===== src/rtl/bster_pkg.sv =====
// rtl/bster_pkg.sv - shared types and constants for the bster command arbiter
package bster_pkg;

    typedef logic [0:0] arb_state_t;

    localparam arb_state_t ARB_IDLE = 1'b0;
    localparam arb_state_t ARB_XFER = 1'b1;

    localparam int BSTER_CMD_WIDTH = 128;
    localparam int BSTER_STS_WIDTH = 8;

    // A single requester still needs a one-bit ID field.
    function automatic int id_width(input int n);
        return (n > 1) ? $clog2(n) : 1;
    endfunction

endpackage


===== src/rtl/bster_id_fifo.sv =====
// rtl/bster_id_fifo.sv - in-order FIFO of granted requester IDs
module bster_id_fifo #(
    parameter int DEPTH = 4,
    parameter int WIDTH = 2
) (
    input  logic                   clk_i,
    input  logic                   rst_ni,
    input  logic                   push_i,
    input  logic [WIDTH-1:0]       push_data_i,
    input  logic                   pop_i,
    output logic [WIDTH-1:0]       pop_data_o,
    output logic                   full_o,
    output logic                   empty_o,
    output logic [$clog2(DEPTH):0] count_o
);

    localparam int AW = $clog2(DEPTH);

    logic [WIDTH-1:0] mem_q [DEPTH];
    logic [AW-1:0]    wr_ptr_q;
    logic [AW-1:0]    rd_ptr_q;
    logic [AW:0]      count_q;
    logic             do_push;
    logic             do_pop;

    // A push into a full FIFO is legal when the head leaves in the same cycle.
    assign do_pop  = pop_i & ~empty_o;
    assign do_push = push_i & (~full_o | do_pop);

    always_ff @(posedge clk_i or negedge rst_ni) begin
        if (!rst_ni) begin
            wr_ptr_q <= '0;
            rd_ptr_q <= '0;
            count_q  <= '0;
        end else begin
            if (do_push) begin
                wr_ptr_q <= wr_ptr_q + 1'b1;
            end
            if (do_pop) begin
                rd_ptr_q <= rd_ptr_q + 1'b1;
            end
            if (do_push && !do_pop) begin
                count_q <= count_q + 1'b1;
            end else if (do_pop && !do_push) begin
                count_q <= count_q - 1'b1;
            end
        end
    end

    always_ff @(posedge clk_i) begin
        if (do_push) begin
            mem_q[wr_ptr_q] <= push_data_i;
        end
    end

    assign pop_data_o = mem_q[rd_ptr_q];
    assign full_o     = (count_q == (AW+1)'(DEPTH));
    assign empty_o    = (count_q == '0);
    assign count_o    = count_q;

endmodule


===== src/rtl/bster_cmd_arbiter.sv =====
// rtl/bster_cmd_arbiter.sv - round-robin command arbiter with in-order cpl/sts return routing
module bster_cmd_arbiter
    import bster_pkg::*;
#(
    parameter int NB_REQ          = 4,
    parameter int CMD_WIDTH       = BSTER_CMD_WIDTH,
    parameter int STS_WIDTH       = BSTER_STS_WIDTH,
    parameter int MAX_OUTSTANDING = 4
) (
    input  logic                               aclk,
    input  logic                               aresetn,
    input  logic [NB_REQ-1:0]                  req_tvalid,
    output logic [NB_REQ-1:0]                  req_tready,
    input  logic [NB_REQ*CMD_WIDTH-1:0]        req_tdata,
    output logic                               cmd_tvalid,
    input  logic                               cmd_tready,
    output logic [CMD_WIDTH-1:0]               cmd_tdata,
    input  logic                               cpl_tvalid,
    output logic                               cpl_tready,
    input  logic [CMD_WIDTH-1:0]               cpl_tdata,
    input  logic                               sts_tvalid,
    output logic                               sts_tready,
    input  logic [STS_WIDTH-1:0]               sts_tdata,
    output logic [NB_REQ-1:0]                  req_cpl_tvalid,
    input  logic [NB_REQ-1:0]                  req_cpl_tready,
    output logic [CMD_WIDTH-1:0]               req_cpl_tdata,
    output logic [NB_REQ-1:0]                  req_sts_tvalid,
    input  logic [NB_REQ-1:0]                  req_sts_tready,
    output logic [STS_WIDTH-1:0]               req_sts_tdata,
    output logic [$clog2(MAX_OUTSTANDING):0]   outstanding,
    output logic                               err_orphan
);

    localparam int IDW = id_width(NB_REQ);
    localparam int OW  = $clog2(MAX_OUTSTANDING) + 1;

    arb_state_t     state_q, state_d;
    logic [IDW-1:0] grant_q, grant_d;
    logic [IDW-1:0] ptr_q, ptr_d;
    logic           cpl_done_q, cpl_done_d;
    logic           sts_done_q, sts_done_d;
    logic           err_q, err_d;

    logic [IDW-1:0] head;
    logic           fifo_full;
    logic           fifo_empty;
    logic [OW-1:0]  fifo_count;
    logic           cmd_hs;
    logic           pop;
    logic           cpl_now;
    logic           sts_now;
    logic [IDW-1:0] rr_pick;
    logic           rr_found;
    logic [CMD_WIDTH-1:0] req_cmd [NB_REQ];

    always_comb begin
        for (int i = 0; i < NB_REQ; i++) begin
            req_cmd[i] = req_tdata[i*CMD_WIDTH +: CMD_WIDTH];
        end
    end

    // First valid requester at or after the pointer, scanning cyclically.
    always_comb begin
        int idx;
        idx      = 0;
        rr_pick  = ptr_q;
        rr_found = 1'b0;
        for (int k = 0; k < NB_REQ; k++) begin
            idx = int'(ptr_q) + k;
            if (idx >= NB_REQ) begin
                idx = idx - NB_REQ;
            end
            if (!rr_found && req_tvalid[idx]) begin
                rr_found = 1'b1;
                rr_pick  = IDW'(idx);
            end
        end
    end

    assign cmd_tvalid = (state_q == ARB_XFER) & req_tvalid[grant_q];
    assign cmd_tdata  = req_cmd[grant_q];
    assign cmd_hs     = cmd_tvalid & cmd_tready;

    always_comb begin
        req_tready = '0;
        if (state_q == ARB_XFER) begin
            req_tready[grant_q] = cmd_tready;
        end
    end

    always_comb begin
        state_d = state_q;
        grant_d = grant_q;
        ptr_d   = ptr_q;
        if (state_q == ARB_IDLE) begin
            if (rr_found && !fifo_full) begin
                grant_d = rr_pick;
                state_d = ARB_XFER;
            end
        end else if (cmd_hs) begin
            ptr_d   = (grant_q == IDW'(NB_REQ-1)) ? '0 : grant_q + 1'b1;
            state_d = ARB_IDLE;
        end
    end

    // With nothing in flight, beats are swallowed so the engine never stalls.
    always_comb begin
        req_cpl_tvalid = '0;
        req_sts_tvalid = '0;
        cpl_tready     = 1'b0;
        sts_tready     = 1'b0;
        if (fifo_empty) begin
            cpl_tready = cpl_tvalid;
            sts_tready = sts_tvalid;
        end else begin
            for (int i = 0; i < NB_REQ; i++) begin
                if (head == IDW'(i)) begin
                    req_cpl_tvalid[i] = cpl_tvalid & ~cpl_done_q;
                    req_sts_tvalid[i] = sts_tvalid & ~sts_done_q;
                    cpl_tready        = req_cpl_tready[i] & ~cpl_done_q;
                    sts_tready        = req_sts_tready[i] & ~sts_done_q;
                end
            end
        end
    end

    assign cpl_now    = cpl_done_q | (~fifo_empty & cpl_tvalid & cpl_tready);
    assign sts_now    = sts_done_q | (~fifo_empty & sts_tvalid & sts_tready);
    assign pop        = cpl_now & sts_now;
    assign cpl_done_d = cpl_now & ~pop;
    assign sts_done_d = sts_now & ~pop;
    assign err_d      = err_q | (fifo_empty & (cpl_tvalid | sts_tvalid));

    always_ff @(posedge aclk or negedge aresetn) begin
        if (!aresetn) begin
            state_q    <= ARB_IDLE;
            grant_q    <= '0;
            ptr_q      <= '0;
            cpl_done_q <= 1'b0;
            sts_done_q <= 1'b0;
            err_q      <= 1'b0;
        end else begin
            state_q    <= state_d;
            grant_q    <= grant_d;
            ptr_q      <= ptr_d;
            cpl_done_q <= cpl_done_d;
            sts_done_q <= sts_done_d;
            err_q      <= err_d;
        end
    end

    bster_id_fifo #(
        .DEPTH (MAX_OUTSTANDING),
        .WIDTH (IDW)
    ) u_id_fifo (
        .clk_i       (aclk),
        .rst_ni      (aresetn),
        .push_i      (cmd_hs),
        .push_data_i (grant_q),
        .pop_i       (pop),
        .pop_data_o  (head),
        .full_o      (fifo_full),
        .empty_o     (fifo_empty),
        .count_o     (fifo_count)
    );

    assign req_cpl_tdata = cpl_tdata;
    assign req_sts_tdata = sts_tdata;
    assign outstanding   = fifo_count;
    assign err_orphan    = err_q;

endmodule


===== config.mk =====
export PLATFORM = ihp-sg13g2
export DESIGN_NAME = bster_cmd_arbiter
export DESIGN_NICKNAME = d
export VERILOG_FILES = /design/src/rtl/bster_pkg.sv /design/src/rtl/bster_id_fifo.sv /design/src/rtl/bster_cmd_arbiter.sv
export SDC_FILE = /design/constraint.sdc
export NUM_CORES = 1
export LEC_CHECK = 0
export BUFFER_PORTS_ARGS = -buffer_cell sg13g2_buf_2
export CORE_AREA = 20 20 306 309
export CTS_CLUSTER_SIZE = 6
export DETAILED_ROUTE_END_ITERATION = 10
export DIE_AREA = 0 0 326 329
export PLACE_DENSITY_LB_ADDON = 0.05
export REMOVE_ABC_BUFFERS = 1
export SLEW_MARGIN = 20
export SYNTH_ARGS = -nofsm -noshare
export SYNTH_HDL_FRONTEND = slang
export SYNTH_SLANG_ARGS = --single-unit
export TNS_END_PERCENT = 100

===== constraint.sdc =====
create_clock -name aclk -period 1.7 [get_ports aclk]
set_clock_uncertainty 0.05 [all_clocks]
set_input_delay 0.085 -clock aclk [delete_from_list [all_inputs] [get_ports aclk]]
set_output_delay 0.085 -clock aclk [all_outputs]
set_load 0.05 [all_outputs]

# Word level (Yosys, flattened, before mapping)
# Memories as Yosys holds them, arrays and structs flattened.
# Index checks and enable logic that the tools add are counted.
dict set report classes {
  mul 0
  shift 0
  mux 60
  n_lt_le_gt_ge 11
  addsub 12
  eq_ne 5
  n_div 0
  n_reduce_logical 18
  n_bitwise 35
}
# op n
set ops {}
lappend ops {{128-bit binary-select mux with 2-bit select} 1}
lappend ops {{128-bit 2-to-1 mux} 2}
lappend ops {{32-bit by 4-bit less-than comparator with 1-bit output (second input constant)} 4}
lappend ops {{32-bit 2-to-1 mux} 4}
lappend ops {{1-bit 2-to-1 mux} 37}
lappend ops {{1-bit AND} 22}
lappend ops {{3-bit greater-or-equal comparator (second input constant)} 4}
lappend ops {{4-bit 2-to-1 mux} 3}
lappend ops {{3-bit by 3-bit subtractor with 4-bit output (second input constant)} 3}
lappend ops {{1-bit binary-select mux with 2-bit select} 5}
lappend ops {{2-bit 2-to-1 mux} 5}
lappend ops {{1-bit logical AND} 7}
lappend ops {{2-bit by 1-bit adder with 2-bit output (second input constant)} 3}
lappend ops {{2-bit by 2-bit adder with 3-bit output (second input constant)} 2}
lappend ops {{2-bit == test (second input constant)} 3}
lappend ops {{1-bit zero test} 6}
lappend ops {{3-bit 2-to-1 mux} 2}
lappend ops {{1-bit NOT} 6}
lappend ops {{1-bit bitwise OR} 5}
lappend ops {{4-bit AND} 1}
lappend ops {{2-bit AND reduction} 2}
lappend ops {{2-bit by 3-bit subtractor with 4-bit output (second input constant)} 1}
lappend ops {{2-bit by 1-bit adder with 3-bit output (second input constant)} 1}
lappend ops {{3-bit by 1-bit adder with 3-bit output (second input constant)} 1}
lappend ops {{other kinds (11)} 11}
dict set report word_totals {
  in_bits 665
  ramBits 8
  out_inout_bits 283
  mem_count 1
  latch_bits 0
  word_cells 151
  rom_bits 0
  register_bits 15
}
# memory depth width rd rd_clocked_by_memory_dff write_ports line
set memory_table {}
lappend memory_table {u_id_fifo.mem_q 4 2 1 0 1 bster_id_fifo.sv:19} ;# logic [WIDTH-1:0] mem_q [DEPTH];

# Longest topological paths before layout
# Gate-level depths: netlist of run 1.
dict set report logic_depth {
  word_depth 18
  ltp_mapped 10
  ltp_nobuf 6
}

# Hierarchy
# A second synthesis of run 1 with hierarchy kept.
dict set report hier_totals {
  hier_cells 454
  area_unflattened_um2 9017.4
}
# module n_inst cells_per_inst seq_area_each_um2 area_per_inst_um2
set modules_own_cells {}
lappend modules_own_cells {bster_cmd_arbiter 1 385 391.9 7571.4}
lappend modules_own_cells {bster_id_fifo 1 69 734.8 1446.0}

# Worst setup path after synthesis of run 1
# Ideal clock, no wire load.
dict set report synth_timing {
  kind {reg-to-reg}
  from {register u_id_fifo.rd_ptr_q[0]}
  to {memory u_id_fifo.mem_q[3][0]}
  required_time_ps 1532
  period_less_slack_ps 1606
  stages_incl_launch_ff 11
  setup_slack_ps 94
  arrival_time_ps 1439
  setup_time_ps 118
  path_buffers 4
  path_cell_list {dfrbpq_1 > buf_8 > mux4_1 > buf_4 > nor4_2 > a221oi_1 > buf_4 > o21ai_1 > buf_2 > nand4_1 > mux2_1}
}
dict set report synth_via {
  elab_chain_cells 15
  elab_cells_between_ends 25
  classes_between {eq/ne: 3; mux: 12; bitwise: 8; reduce/logical: 1; memory: 1}
}
# item line
set synth_lines {}
lappend synth_lines {{start, declared} bster_id_fifo.sv:21} ;# logic [AW-1:0] rd_ptr_q;
lappend synth_lines {{start signal, assigned} bster_id_fifo.sv:40} ;# rd_ptr_q <= rd_ptr_q + 1'b1;
lappend synth_lines {{memory 4 x 2 bit (*)} --}
lappend synth_lines {{2-bit zero test} bster_cmd_arbiter.sv:117} ;# if (head == IDW'(i)) begin
lappend synth_lines {{1-bit 2-to-1 mux (4 in a row)} bster_cmd_arbiter.sv:117}
lappend synth_lines {{1-bit 2-to-1 mux} bster_cmd_arbiter.sv:112} ;# if (fifo_empty) begin
lappend synth_lines {{1-bit AND, on equally long branches} {bster_cmd_arbiter.sv:127, bster_cmd_arbiter.sv:128}}
lappend synth_lines {{1-bit bitwise OR, on equally long branches} {bster_cmd_arbiter.sv:127, bster_cmd_arbiter.sv:128}}
lappend synth_lines {{1-bit AND (*)} bster_cmd_arbiter.sv:129} ;# assign pop = cpl_now & sts_now;
lappend synth_lines {{1-bit AND (*)} bster_id_fifo.sv:27} ;# assign do_pop = pop_i & ~empty_o;
lappend synth_lines {{1-bit bitwise OR (*)} bster_id_fifo.sv:28} ;# assign do_push = push_i & (~full_o | do_pop);
lappend synth_lines {{1-bit AND (*)} bster_id_fifo.sv:28}
lappend synth_lines {{1-bit 2-to-1 mux (*)} bster_id_fifo.sv:51} ;# if (do_push) begin
lappend synth_lines {{1-bit 2-to-1 mux (not written as such) (*)} bster_id_fifo.sv:52} ;# mem_q[wr_ptr_q] <= push_data_i;
lappend synth_lines {{end, declared} bster_id_fifo.sv:19}
# Mark *: on every way between the ends. The rest lies on a longest branch, timed or not.

# Worst setup path after layout of run 1
dict set report layout_timing {
  from {register u_id_fifo.rd_ptr_q[0]}
  to {memory u_id_fifo.mem_q[3][1]}
}
# The elaborated chain is that of the path after synthesis.

==> impl_results.md, run 1 <==
- Final Util: 18.0%
- Die footprint: 107000 sq um
- Worst-Margin Slew: 0.425 ns
- Max clock buf depth: 2
- Ports: 948
- DRT antenna net count: 0
- # Taps: 0
- Yosys cell types: 30
- CTS Sinks: 23
- Arr. time, crit path: 1.57 ns
- Worst-Skew Late Latency: 0.13 ns
- Crit path largest cell delay: 0.30 ns
- Max_cap viols: 0
- Min Hold Slack: 0.120 ns
- Yosys warns: 1
- Port Buffers: 675
- Hold depth: 0
- Antenna Cells: 0
- Crit-path leading delay family: multiplexers
- Clk root buf: buf_16
- Pre-CTS setup slack: -0.0396 ns
- PD cells: 830 nW/um^2
- Seq/Total Area, Yosys: 12.8%
- DIE WIDTH: 326 um
- Setup WS post-layout: 0.0948 ns
- Pins over their fanout limit: 0
- TritonCTS Buffers: 5
- Drt wl/cell: 102 um
- Worst Hold Class: in -> out
- Remaining DRCs: 0
- Largest net degree at the start of global routing: 9
- Normalized max-slew margin: 83.0%
- Synth Register Bits: 23
- Worst R2R Path Depth: 7
- Die H: 329 um
- CP Depth: 7
- H-tree level count: 2
- Leakage: 4210 nW
- Filler cell count in the final layout: 6030
- Vias in the first global route: 7962
- Metal2 wire length: 37200 um
- Clock-pin slew on the worst setup and hold paths: 0.02 ns
- Post-Synthesis Cells: 459
- Period utilisation layout: 94.4%
- DR vias: 6873
- CP required: 1.67 ns
- RSZ-0062 raised after global routing: true
- WL Metal3: 58000 um
- Metal4 routed WL: 2150 um
- Initial Utilization: 10.9%
- Total power: 12.1 mW
- Area delta synth->final: 65.1%
- Slowest cell on crit path: mux4_1
- CTS tree: built
- TritonRoute pass-1 iters: 4
- Fraction of layout cells with a size suffix above 1: 67.1%
- Peak supply drop: 5.37 mV
- Final hold vios: 0
- First-pass GRT wire length: 125000 um
- Vias per inst: 6.54
- Setup CP Type: reg -> reg
- WP buf/inv: 1
- Crit-path max FO: 5
- Global Route Usage Sum: 12.5%
- Final wirelength: 107000 um
- Final-stage net count: 1717
- 1st-iter DRT viols: 375
- Ys flop type: dfrbpq_1
- Minimum clock period: 1.61 ns
- Critical path launch point type: flop
- Final Wtd Congestion: 0.709
- CP cell instances: mux4_1 -> nor4_2 -> a221oi_1 -> o21ai_1 -> buf_4 -> nand4_1 -> mux2_1
- Fmax: 0.623 GHz
- Outcome: finished, final reports clean
- Initial antenna violation count: 9
- Floorplan row count: 75
- Synthesized area: 8810 sq um
- Dpl cell area: 14300 sq um
- Core ar.: 81000 sq um
- Final Cell Area: 14500 sq um
- Overflow after GRT: 0
- Syn Area/Cell: 19.2 sq um
- Max Slew Vio Count: 0
- Post-DP HPWL: 99400 um
- CP endpoint kind: flop
- # setup viols final: 0
-- sequential cells by signal, summed over array words and instances (netlist names) --
name	count
u_id_fifo.count_o	3
ptr_q	2
err_orphan	1
u_id_fifo.rd_ptr_q	2
state_q	1
cpl_done_q	1
grant_q	2
u_id_fifo.wr_ptr_q	2
u_id_fifo.mem_q	8
sts_done_q	1
-- worst paths after layout --
check                      slack (ns)                                end                               from
max                              0.09    u_id_fifo.mem_q[3][1]$_DFFE_PP_  u_id_fifo.rd_ptr_q[0]$_DFFE_PN0P_
min                              0.12                   req_sts_tdata[5]                       sts_tdata[5]
max reg2reg                      0.09    u_id_fifo.mem_q[3][1]$_DFFE_PP_  u_id_fifo.rd_ptr_q[0]$_DFFE_PN0P_
min reg2reg                      0.23               err_orphan$_DFF_PN0_               err_orphan$_DFF_PN0_
max in group asynchronous        1.08                  state_q$_DFF_PN0_                            aresetn
min in group asynchronous        0.18  u_id_fifo.rd_ptr_q[0]$_DFFE_PN0P_                            aresetn
-- final cells by class --
cell class | instances | area, sq um | area share (%)
clock inverter | 1 | 5.44 | 0.0374
clock buffer | 5 | 227 | 1.56
multi-input combinational | 241 | 6230 | 42.8
tie | 8 | 58.1 | 0.399
sequential | 23 | 1130 | 7.76
inverter | 15 | 81.6 | 0.561
timing repair buffer | 758 | 6810 | 46.8
-- per-layer routing --
layer,track usage [%],vias to the layer above,share of wire [%]
Metal3,24.6,254,54
Metal2,19.7,3486,35
Metal4,0.447,136,2.0
Metal5,4.07,-,8.8
Metal1,-,2997,-
-- worst register-to-register path, stage delays in order (launching register included) --
cell and delay (ns):
dfrbpq_2 0.21, mux4_1 0.30, nor4_2 0.18, a221oi_1 0.14, o21ai_1 0.12, buf_4 0.13
nand4_1 0.19, mux2_1 0.17
-- stage by stage --
stage	setup TNS, ns	std cells
final	0	1051
after global routing	-0.0682	1051
after CTS	0	1044
after detailed placement	-0.0396	1037
after global placement	-0.0715	1037
after floorplan	-479.25	287
-- cell usage in the layout, fill, tap and decap left out --
cell and n:
nand3_1 3, inv_1 16, buf_8 2, nand2b_1 2, mux2_1 18, a221oi_1 2, buf_1 62, mux4_1 131
dfrbpq_2 1, xor2_1 2, o21ai_1 16, a21oi_1 3, buf_4 4, dfrbpq_1 22, nor2_1 17, nor4_1 2
nand2_1 5, nor3_2 1, nor4_2 2, nand3b_1 3, nor2b_1 5, nand4_1 5, tiehi 8, a22oi_1 2
or3_1 2, nor3_1 6, a21o_1 1, and3_1 2, buf_16 5, xnor2_1 4, and2_1 7, buf_2 690
-- Yosys cell counts, drive strengths merged (5+ instances only) --
library cell,n,area share [%]
buf,179,15
mux4,131,57
dfrbpq,23,13
mux2,18,3.7
nor2,17,1.4
o21ai,16,1.6
inv,15,0.93
and2,7,0.72
nor3,7,0.80
nand2,5,0.41
nand4,5,0.62
nor2b,5,0.51
-- cells by family (layout without fill, tap and decap cells) --
group / after synthesis / in the layout / synth area share [%]
flops: 23 / 23 / 12.8
xor+xnor: 6 / 6 / 0.988
other cells: 1 / 8 / 0.0823
compound gates: 24 / 24 / 2.68
simple gates: 62 / 62 / 6.73
mux: 149 / 149 / 60.3
buf+inv: 194 / 779 / 16.4
-- where the power goes --
part,switching (mW),internal [mW]
registers,0.140,1.06
logic,5.84,4.44
clock network,0.178,0.430
total,6.15,5.92
-- what timing repair did --
item                                    CTS  global route
resized for setup                         3             1
hold buffers                              0             0
pin swaps                                 1             3
setup buffers                             1             7
endpoints found under the setup margin    5             9
No activity file was read; power rests on OpenSTA's default activity.
==> inputs of run 2 (changes only) <==
Settings changed: CORE_AREA 20 20 306 309 to 20 20 300 303, DIE_AREA 0 0 326 329 to 0 0 320 323.
Clock period 1.7 ns to 1.6 ns, I/O delays scaled along.
==> impl_results.md, run 2 (synthesis results as in run 1) <==
- Sw power: 6.49 mW (+5.4%)
- Register area: 1130 sq um (unchanged)
- # setup viols final: 7 (+7)
- Crit path largest cell delay: 0.32 ns (+0.02 ns)
- Sequential Power Share: 9.9% (about the same)
- Die H: 323 um (-1.8%)
- 1st-iter DRT viols: 471 (+26%)
- Max_cap viols: 0 (unchanged)
- Pins over their fanout limit: 0 (unchanged)
- Worst setup path endpoint: u_id_fifo.mem_q[3][1]$_DFFE_PP_
- Final wirelength: 106000 um (-1.0%)
- Worst Hold Class: in -> out
- Largest net degree at the start of global routing: 9 (unchanged)
- DRT antenna net count: 0 (unchanged)
- Vias per inst: 6.38 (-2.4%)
- Fmax: 0.612 GHz (-1.8%)
- Clock-pin slew on the worst setup and hold paths: 0.02 ns (about the same)
- Slowest cell on crit path: mux4_1
- Worst Setup SP: u_id_fifo.rd_ptr_q[0]$_DFFE_PN0P_
- Pre-CTS setup slack: -0.118 ns (-0.0781 ns)
- Biggest register: u_id_fifo.mem_q
- Initial Utilization: 11.3% (+0.37 points)
- Global Route Usage Sum: 12.9% (+0.38 points)
- Critical path launch point type: flop
- Post-DP HPWL: 98700 um (-0.65%)
- Reg2Reg Setup Slack: -0.03 ns (-0.13 ns)
- RSZ-0062 raised after global routing: true
- Worst-Skew Late Latency: 0.13 ns (about the same)
- Floorplan row count: 74 (-1.3%)
- CP required: 1.57 ns (-0.10 ns)
- Worst-Margin Slew: 0.399 ns (-0.0262 ns)
- First-pass GRT wire length: 123000 um (-1.5%)
- Worst R2R Path Depth: 7 (unchanged)
- Overflow after GRT: 0 (unchanged)
- Final Cell Area: 14700 sq um (+0.92%)
- Drt wl/cell: 99.4 um (-2.1%)
- Max FFs per register: 8 (unchanged)
- Crit-path leading delay family: multiplexers
- Internal Power: 6.34 mW (+6.9%)
- CP Depth: 7 (unchanged)
- Port Buffers: 675 (unchanged)
- Commonest non-fill, non-tap cell in the layout: buf_2
- DR vias: 6786 (-1.3%)
- Normalized max-slew margin: 84.1% (+1.0 points)
- Switching share of total power: 50.6% (-0.36 points)
- PD cells: 873 nW/um^2 (+5.2%)
- WL Metal3: 58200 um (+0.19%)
- CTS Sinks: 23 (unchanged)
- Setup CP Type: reg -> reg
- Core ar.: 78300 sq um (-3.3%)
- CP endpoint kind: flop
- DIE WIDTH: 320 um (-1.8%)
- Dpl cell area: 14300 sq um (+0.10%)
- Period utilisation layout: 102% (+7.7 points)
- Reg2reg start: u_id_fifo.rd_ptr_q[0]$_DFFE_PN0P_
- Most frequent cells in the layout: 703 x buf_2, 131 x mux4_1, 56 x buf_1, 22 x dfrbpq_1, 18 x mux2_1
- Metal4 routed WL: 2810 um (+31%)
- Hold depth: 0 (unchanged)
- Ports: 948 (unchanged)
- Clk root buf: buf_16
- Initial antenna violation count: 20 (+11)
- Clk pwr share: 5.1% (about the same)
- Max clock buf depth: 2 (unchanged)
- Failing checks: negative setup slack
- Final hold vios: 0 (unchanged)
- Comb power frac: 85.0% (about the same)
- Multi-input logic area: 6250 sq um (+0.23%)
- Fraction of layout cells with a size suffix above 1: 68.2% (+1.1 points)
- Metal2 wire length: 35200 um (-5.2%)
- Final-stage net count: 1726 (+0.52%)
- Remaining DRCs: 0 (unchanged)
- Vias in the first global route: 7764 (-2.5%)
- WP buf/inv: 1 (unchanged)
- Peak supply drop: 8.12 mV (+51%)
- Arr. time, crit path: 1.60 ns (+0.03 ns)
- Crit-path max FO: 5 (unchanged)
- TritonCTS Buffers: 5 (unchanged)
- H-tree level count: 2 (unchanged)
- Final Util: 18.8% (+0.79 points)
- Max Slew Vio Count: 0 (unchanged)
- Die footprint: 103000 sq um (-3.6%)
- Filler cell count in the final layout: 5804 (-3.7%)
- Area delta synth->final: 66.6%
- Total power: 12.8 mW (+6.1%)
- FF-to-FF End: u_id_fifo.mem_q[3][1]$_DFFE_PP_
- # Taps: 0 (unchanged)
- Outcome: complete, but fails checks
- Minimum clock period: 1.63 ns (+0.0294 ns)
- CP cell instances: mux4_1 -> nor4_2 -> a221oi_1 -> o21ai_1 -> buf_2 -> nand4_1 -> mux2_1
- Setup WS post-layout: -0.0346 ns (-0.129 ns)
- CTS tree: built
- TritonRoute pass-1 iters: 5 (+1)
- Final Wtd Congestion: 0.711 (+0.31%)
- Leakage: 4040 nW (-4.0%)
==> run 2: cell types whose count changed in the layout (fill, tap and decap cells not counted), sizes merged <==
cell	change
antennanp	+3
buf	+9
==> run 2: area by class of cell <==
class	count	area share (%)
Clock buffer	5	1.54
Antenna cell	3	0.111
Inverter	15	0.556
Sequential cell	23	7.69
Timing Repair Buffer	767	47.1
Clock inverter	1	0.0371
Tie cell	8	0.395
Multi-Input combinational cell	241	42.6
==> run 2: layer usage <==
| layer | global-route usage (%) | part of all wire [%] | vias to the layer above |
|---|---|---|---|
| Metal4 | 0.563 | 2.7 | 106 |
| Metal5 | 4.27 | 9.0 | - |
| Metal2 | 19.9 | 33 | 3387 |
| Metal1 | - | - | 3023 |
| Metal3 | 25.5 | 55 | 270 |
==> run 2: worst min-delay path by stage <==
| stage | startpoint | endpoint | slack, ns |
|---|---|---|---|
| 6_report | cpl_tdata[104] | req_cpl_tdata[104] | 0.11 |
| 5_1_grt | sts_tdata[5] | req_sts_tdata[5] | 0.11 |
| 4_1_cts | cpl_tdata[104] | req_cpl_tdata[104] | 0.11 |
| 3_5_place_dp | cpl_tdata[104] | req_cpl_tdata[104] | 0.11 |
| 3_3_place_gp | cpl_tdata[104] | req_cpl_tdata[104] | 0.11 |
| 2_1_floorplan | cpl_tdata[0] | req_cpl_tdata[0] | 0.11 |
==> run 2: power groups by stage <==
stage,registers (mW),logic [mW],clock network (mW)
2_1_floorplan,1.70,5.81,0
3_3_place_gp,1.29,10.9,0
3_5_place_dp,1.28,10.8,0
4_1_cts,1.28,10.9,0.672
5_1_grt,1.30,11.4,0.693
6_report,1.27,10.9,0.656
==> run 2: repair_timing <==
action	CTS	global route
cloned	0	0
pin swaps	6	7
gates resized for setup	8	20
setup endpoints to repair	41	49
hold buffers	0	0
setup buffers	2	9
==> run 2: per-stage QoR <==
| step | TNS, ns | hold slack, ns | cells |
|---|---|---|---|
| 6_report | -0.152 | 0.110 | 1063 |
| 5_1_grt | -1.58 | 0.111 | 1062 |
| 4_1_cts | -0.460 | 0.110 | 1051 |
| 3_5_place_dp | -1.12 | 0.110 | 1043 |
| 3_3_place_gp | -0.867 | 0.110 | 1043 |
| 2_1_floorplan | -493.68 | 0.110 | 287 |
==> inputs of run 3 (changes only) <==
--- a/config.mk
+++ b/config.mk
@@ -6,9 +6,10 @@
 export NUM_CORES = 1
 export LEC_CHECK = 0
+export ABC_AREA = 1
 export BUFFER_PORTS_ARGS = -buffer_cell sg13g2_buf_2
-export CORE_AREA = 20 20 300 303
+export CORE_AREA = 20 20 307 310
 export CTS_CLUSTER_SIZE = 6
 export DETAILED_ROUTE_END_ITERATION = 10
-export DIE_AREA = 0 0 320 323
+export DIE_AREA = 0 0 327 330
 export PLACE_DENSITY_LB_ADDON = 0.05
 export REMOVE_ABC_BUFFERS = 1
==> constraint.sdc (replaced) <==
create_clock -name aclk -period 1.5 [get_ports aclk]
set_clock_uncertainty 0.05 [all_clocks]
set_input_delay 0.3 -clock aclk [delete_from_list [all_inputs] [get_ports aclk]]
set_output_delay 0.3 -clock aclk [all_outputs]
set_load 0.05 [all_outputs]
==> impl_results.md, run 3 <==
- Max FFs per register: 8 (unchanged)
- Crit-path max FO: 6 (+1)
- Minimum clock period: 1.61 ns
- Initial Utilization: 9.79% (-1.5 points)
- Max_cap viols: 0 (unchanged)
- Most frequent cells in the layout: 573 x buf_2, 260 x a22oi_1, 158 x buf_8, 119 x nand2_2, 75 x buf_1
- Arr. time, crit path: 1.26 ns (-0.34 ns)
- Worst Hold Class: reg -> reg
- DR vias: 9120 (+34%)
- 1st-iter DRT viols: 582 (+24%)
- Syn Area/Cell: 10.0 sq um (-48%)
- Die H: 330 um (+2.2%)
- # setup viols final: 21 (+14)
- Setup CP Type: reg -> out
- PD cells: 1130 nW/um^2 (+30%)
- Reg2Reg Setup Slack: -0.08 ns (-0.05 ns)
- DIE WIDTH: 327 um (+2.2%)
- Min Hold Slack: 0.248 ns (+0.138 ns)
- Seq/Total Area, Yosys: 14.0% (+1.2 points)
- Post-synth top area share: 35.0% (-22 points)
- Clock-pin slew on the worst setup and hold paths: 0.02 ns (about the same)
- RSZ-0062 raised after global routing: true
- Core ar.: 82300 sq um (+5.2%)
- Outcome: complete, but fails checks
- Yosys warns: 1 (unchanged)
- CP required: 1.15 ns (-0.42 ns)
- Vias per inst: 5.99 (-6.2%)
- CP most frequent cell: nand2_2
- Fmax: 0.621 GHz
- Yosys cell types: 26 (-13%)
- Worst Setup SP: u_id_fifo.rd_ptr_q[0]$_DFFE_PN0P_
- Vias in the first global route: 10000 (+29%)
- CP cell instances: buf_8 -> inv_8 -> nand2_2 -> nand3_1 -> nand2_2 -> buf_1 -> nor3_2 -> nor2_2 -> nand2_2 -> buf_1 -> nand3_1 -> o21ai_1 -> buf_4
- Largest net degree at the start of global routing: 9 (unchanged)
- Reg2reg start: u_id_fifo.rd_ptr_q[0]$_DFFE_PN0P_
- Final wirelength: 112000 um (+6.4%)
- Overflow after GRT: 0 (unchanged)
- Clk root buf: buf_16
- Biggest register: u_id_fifo.mem_q
- Synthesized area: 8060 sq um (-8.5%)
- Initial antenna violation count: 9 (-55%)
- Leakage: 4100 nW (+1.5%)
- Post-DP HPWL: 103000 um (+4.3%)
- Failing checks: negative setup slack
- Ys flop type: dfrbpq_1
- FF-to-FF End: u_id_fifo.count_o[2]$_DFFE_PN0P_
- CTS tree: built
- Commonest non-fill, non-tap cell in the layout: buf_2
- Port Buffers: 675 (unchanged)
- CTS Sinks: 23 (unchanged)
- Fraction of layout cells with a size suffix above 1: 64.6% (-3.6 points)
- Most frequent cell after synthesis: a22oi_1
- Worst-Margin Slew: 0.254 ns (-0.145 ns)
- CP endpoint kind: primary output
- Cells after DPL: 1468 (+41%)
- Area delta synth->final: 145%
- Commonest cells post-synth: 260 x a22oi_1, 194 x buf_1, 166 x nand2_1
- Die footprint: 108000 sq um (+4.4%)
- Period utilisation layout: 107%
- Worst-Skew Late Latency: 0.13 ns (about the same)
- Critical path launch point type: flop
- Dpl cell area: 15200 sq um (+6.9%)
- First-pass GRT wire length: 134000 um (+9.1%)
- TritonCTS Buffers: 5 (unchanged)
- Final std cells w/o fill: 1523 (+43%)
- Yosys synthesis chip area: 8050 sq um
- Final-stage net count: 2184 (+27%)
- Setup WS post-layout: -0.109 ns (-0.0747 ns)
- Normalized max-slew margin: 89.9% (+5.8 points)
- Hold depth: 2 (+2)
- Final Wtd Congestion: 0.732 (+2.9%)
- Total power: 22.4 mW (+75%)
- Final Cell Area: 19800 sq um (+35%)
- Floorplan row count: 76 (+2.7%)
- DRT antenna net count: 0 (unchanged)
- Largest cells by area after synthesis: a22oi_1 35%, buf_1 17%, nand2_1 15%
- Post-Synthesis Cells: 805 (+75%)
- H-tree level count: 2 (unchanged)
- # Taps: 0 (unchanged)
- Max Slew Vio Count: 0 (unchanged)
- Drt wl/cell: 73.8 um (-26%)
- Pre-CTS setup slack: -0.101 ns (+0.0165 ns)
- TritonRoute pass-1 iters: 4 (-1)
- Max clock buf depth: 2 (unchanged)
- Worst R2R Path Depth: 19 (+12)
- Crit path largest cell delay: 0.18 ns (-0.14 ns)
- Ports: 948 (unchanged)
- Hold Buf Count CTS: 0 (unchanged)
- Slowest cell on crit path: dfrbpq_1
- Synth Register Bits: 23 (unchanged)
- Final hold vios: 0 (unchanged)
- Remaining DRCs: 0 (unchanged)
- Pins over their fanout limit: 0 (unchanged)
- Worst setup path endpoint: cpl_tready
- Global Route Usage Sum: 13.1% (+0.21 points)
- Peak supply drop: 35.3 mV (+340%)
- Synth area leader: a22oi_1
[run 3: worst min path at each step]
stage / from / endpoint / slack, ns
2_1_floorplan: u_id_fifo.mem_q[3][1]$_DFFE_PP_ / u_id_fifo.mem_q[3][1]$_DFFE_PP_ / 0.22
3_3_place_gp: u_id_fifo.wr_ptr_q[0]$_DFFE_PN0P_ / u_id_fifo.wr_ptr_q[0]$_DFFE_PN0P_ / 0.24
3_5_place_dp: u_id_fifo.wr_ptr_q[0]$_DFFE_PN0P_ / u_id_fifo.wr_ptr_q[0]$_DFFE_PN0P_ / 0.24
4_1_cts: err_orphan$_DFF_PN0_ / err_orphan$_DFF_PN0_ / 0.25
5_1_grt: err_orphan$_DFF_PN0_ / err_orphan$_DFF_PN0_ / 0.27
6_report: err_orphan$_DFF_PN0_ / err_orphan$_DFF_PN0_ / 0.25
[run 3: logic make-up (layout without fill, tap and decap cells)]
| kind of cell | Yosys count | in the layout | synth area share [%] |
|---|---|---|---|
| AO/OA/AOI/OAI | 292 | 292 | 38.7 |
| buffers and inverters | 228 | 934 | 20.8 |
| XOR/XNOR | 7 | 7 | 1.26 |
| AND/OR/NAND/NOR | 254 | 254 | 25.2 |
| other | 1 | 13 | 0.0901 |
| flip-flops | 23 | 23 | 14.0 |
[run 3: critical path: cells and delay by family, from the launching register on]
kind                   cells  cell delay, ns
DFF                        1            0.18
AOI/OAI and AO/OA          1            0.06
buffers and inverters      5            0.44
and+or+nand+nor            7            0.43
[run 3: cell type report]
type	instances	area, sq um
fillers	6023	62500
clock inverters	1	5.44
repair buffers	898	12500
multi-input cells	553	5670
inverters	30	189
clock buffers	5	227
flip-flops and latches	23	1130
tie cells	8	58.1
diodes	5	27.2
[run 3: timing repair]
action	in CTS	in global routing
setup endpoints to repair	144	147
gates resized for setup	298	210
cloned	0	0
pin swaps	47	87
setup buffers	24	30
[run 3: per-layer routing]
| metal | vias to the layer above | GRT usage [%] | wire, um |
|---|---|---|---|
| Metal5 | - | 4.15 | 9790 |
| Metal4 | 120 | 0.788 | 2970 |
| Metal3 | 290 | 25.7 | 61100 |
| Metal2 | 4481 | 20.5 | 38600 |
| Metal1 | 4229 | - | - |
[run 3: through the flow]
stage / util (%) / TNS, ns
final: 24.0 / -0.965
after global routing: 24.0 / -9.35
after global placement: 18.5 / -0.859
after CTS: 21.7 / -2.17
after detailed placement: 18.5 / -1.25
after floorplan: - / -311.48
[run 3: power by group]
part / internal [mW] / switching [mW]
registers: 1.23 / 0.140
clock network: 0.487 / 0.200
logic: 9.88 / 10.5
total: 11.6 / 10.8
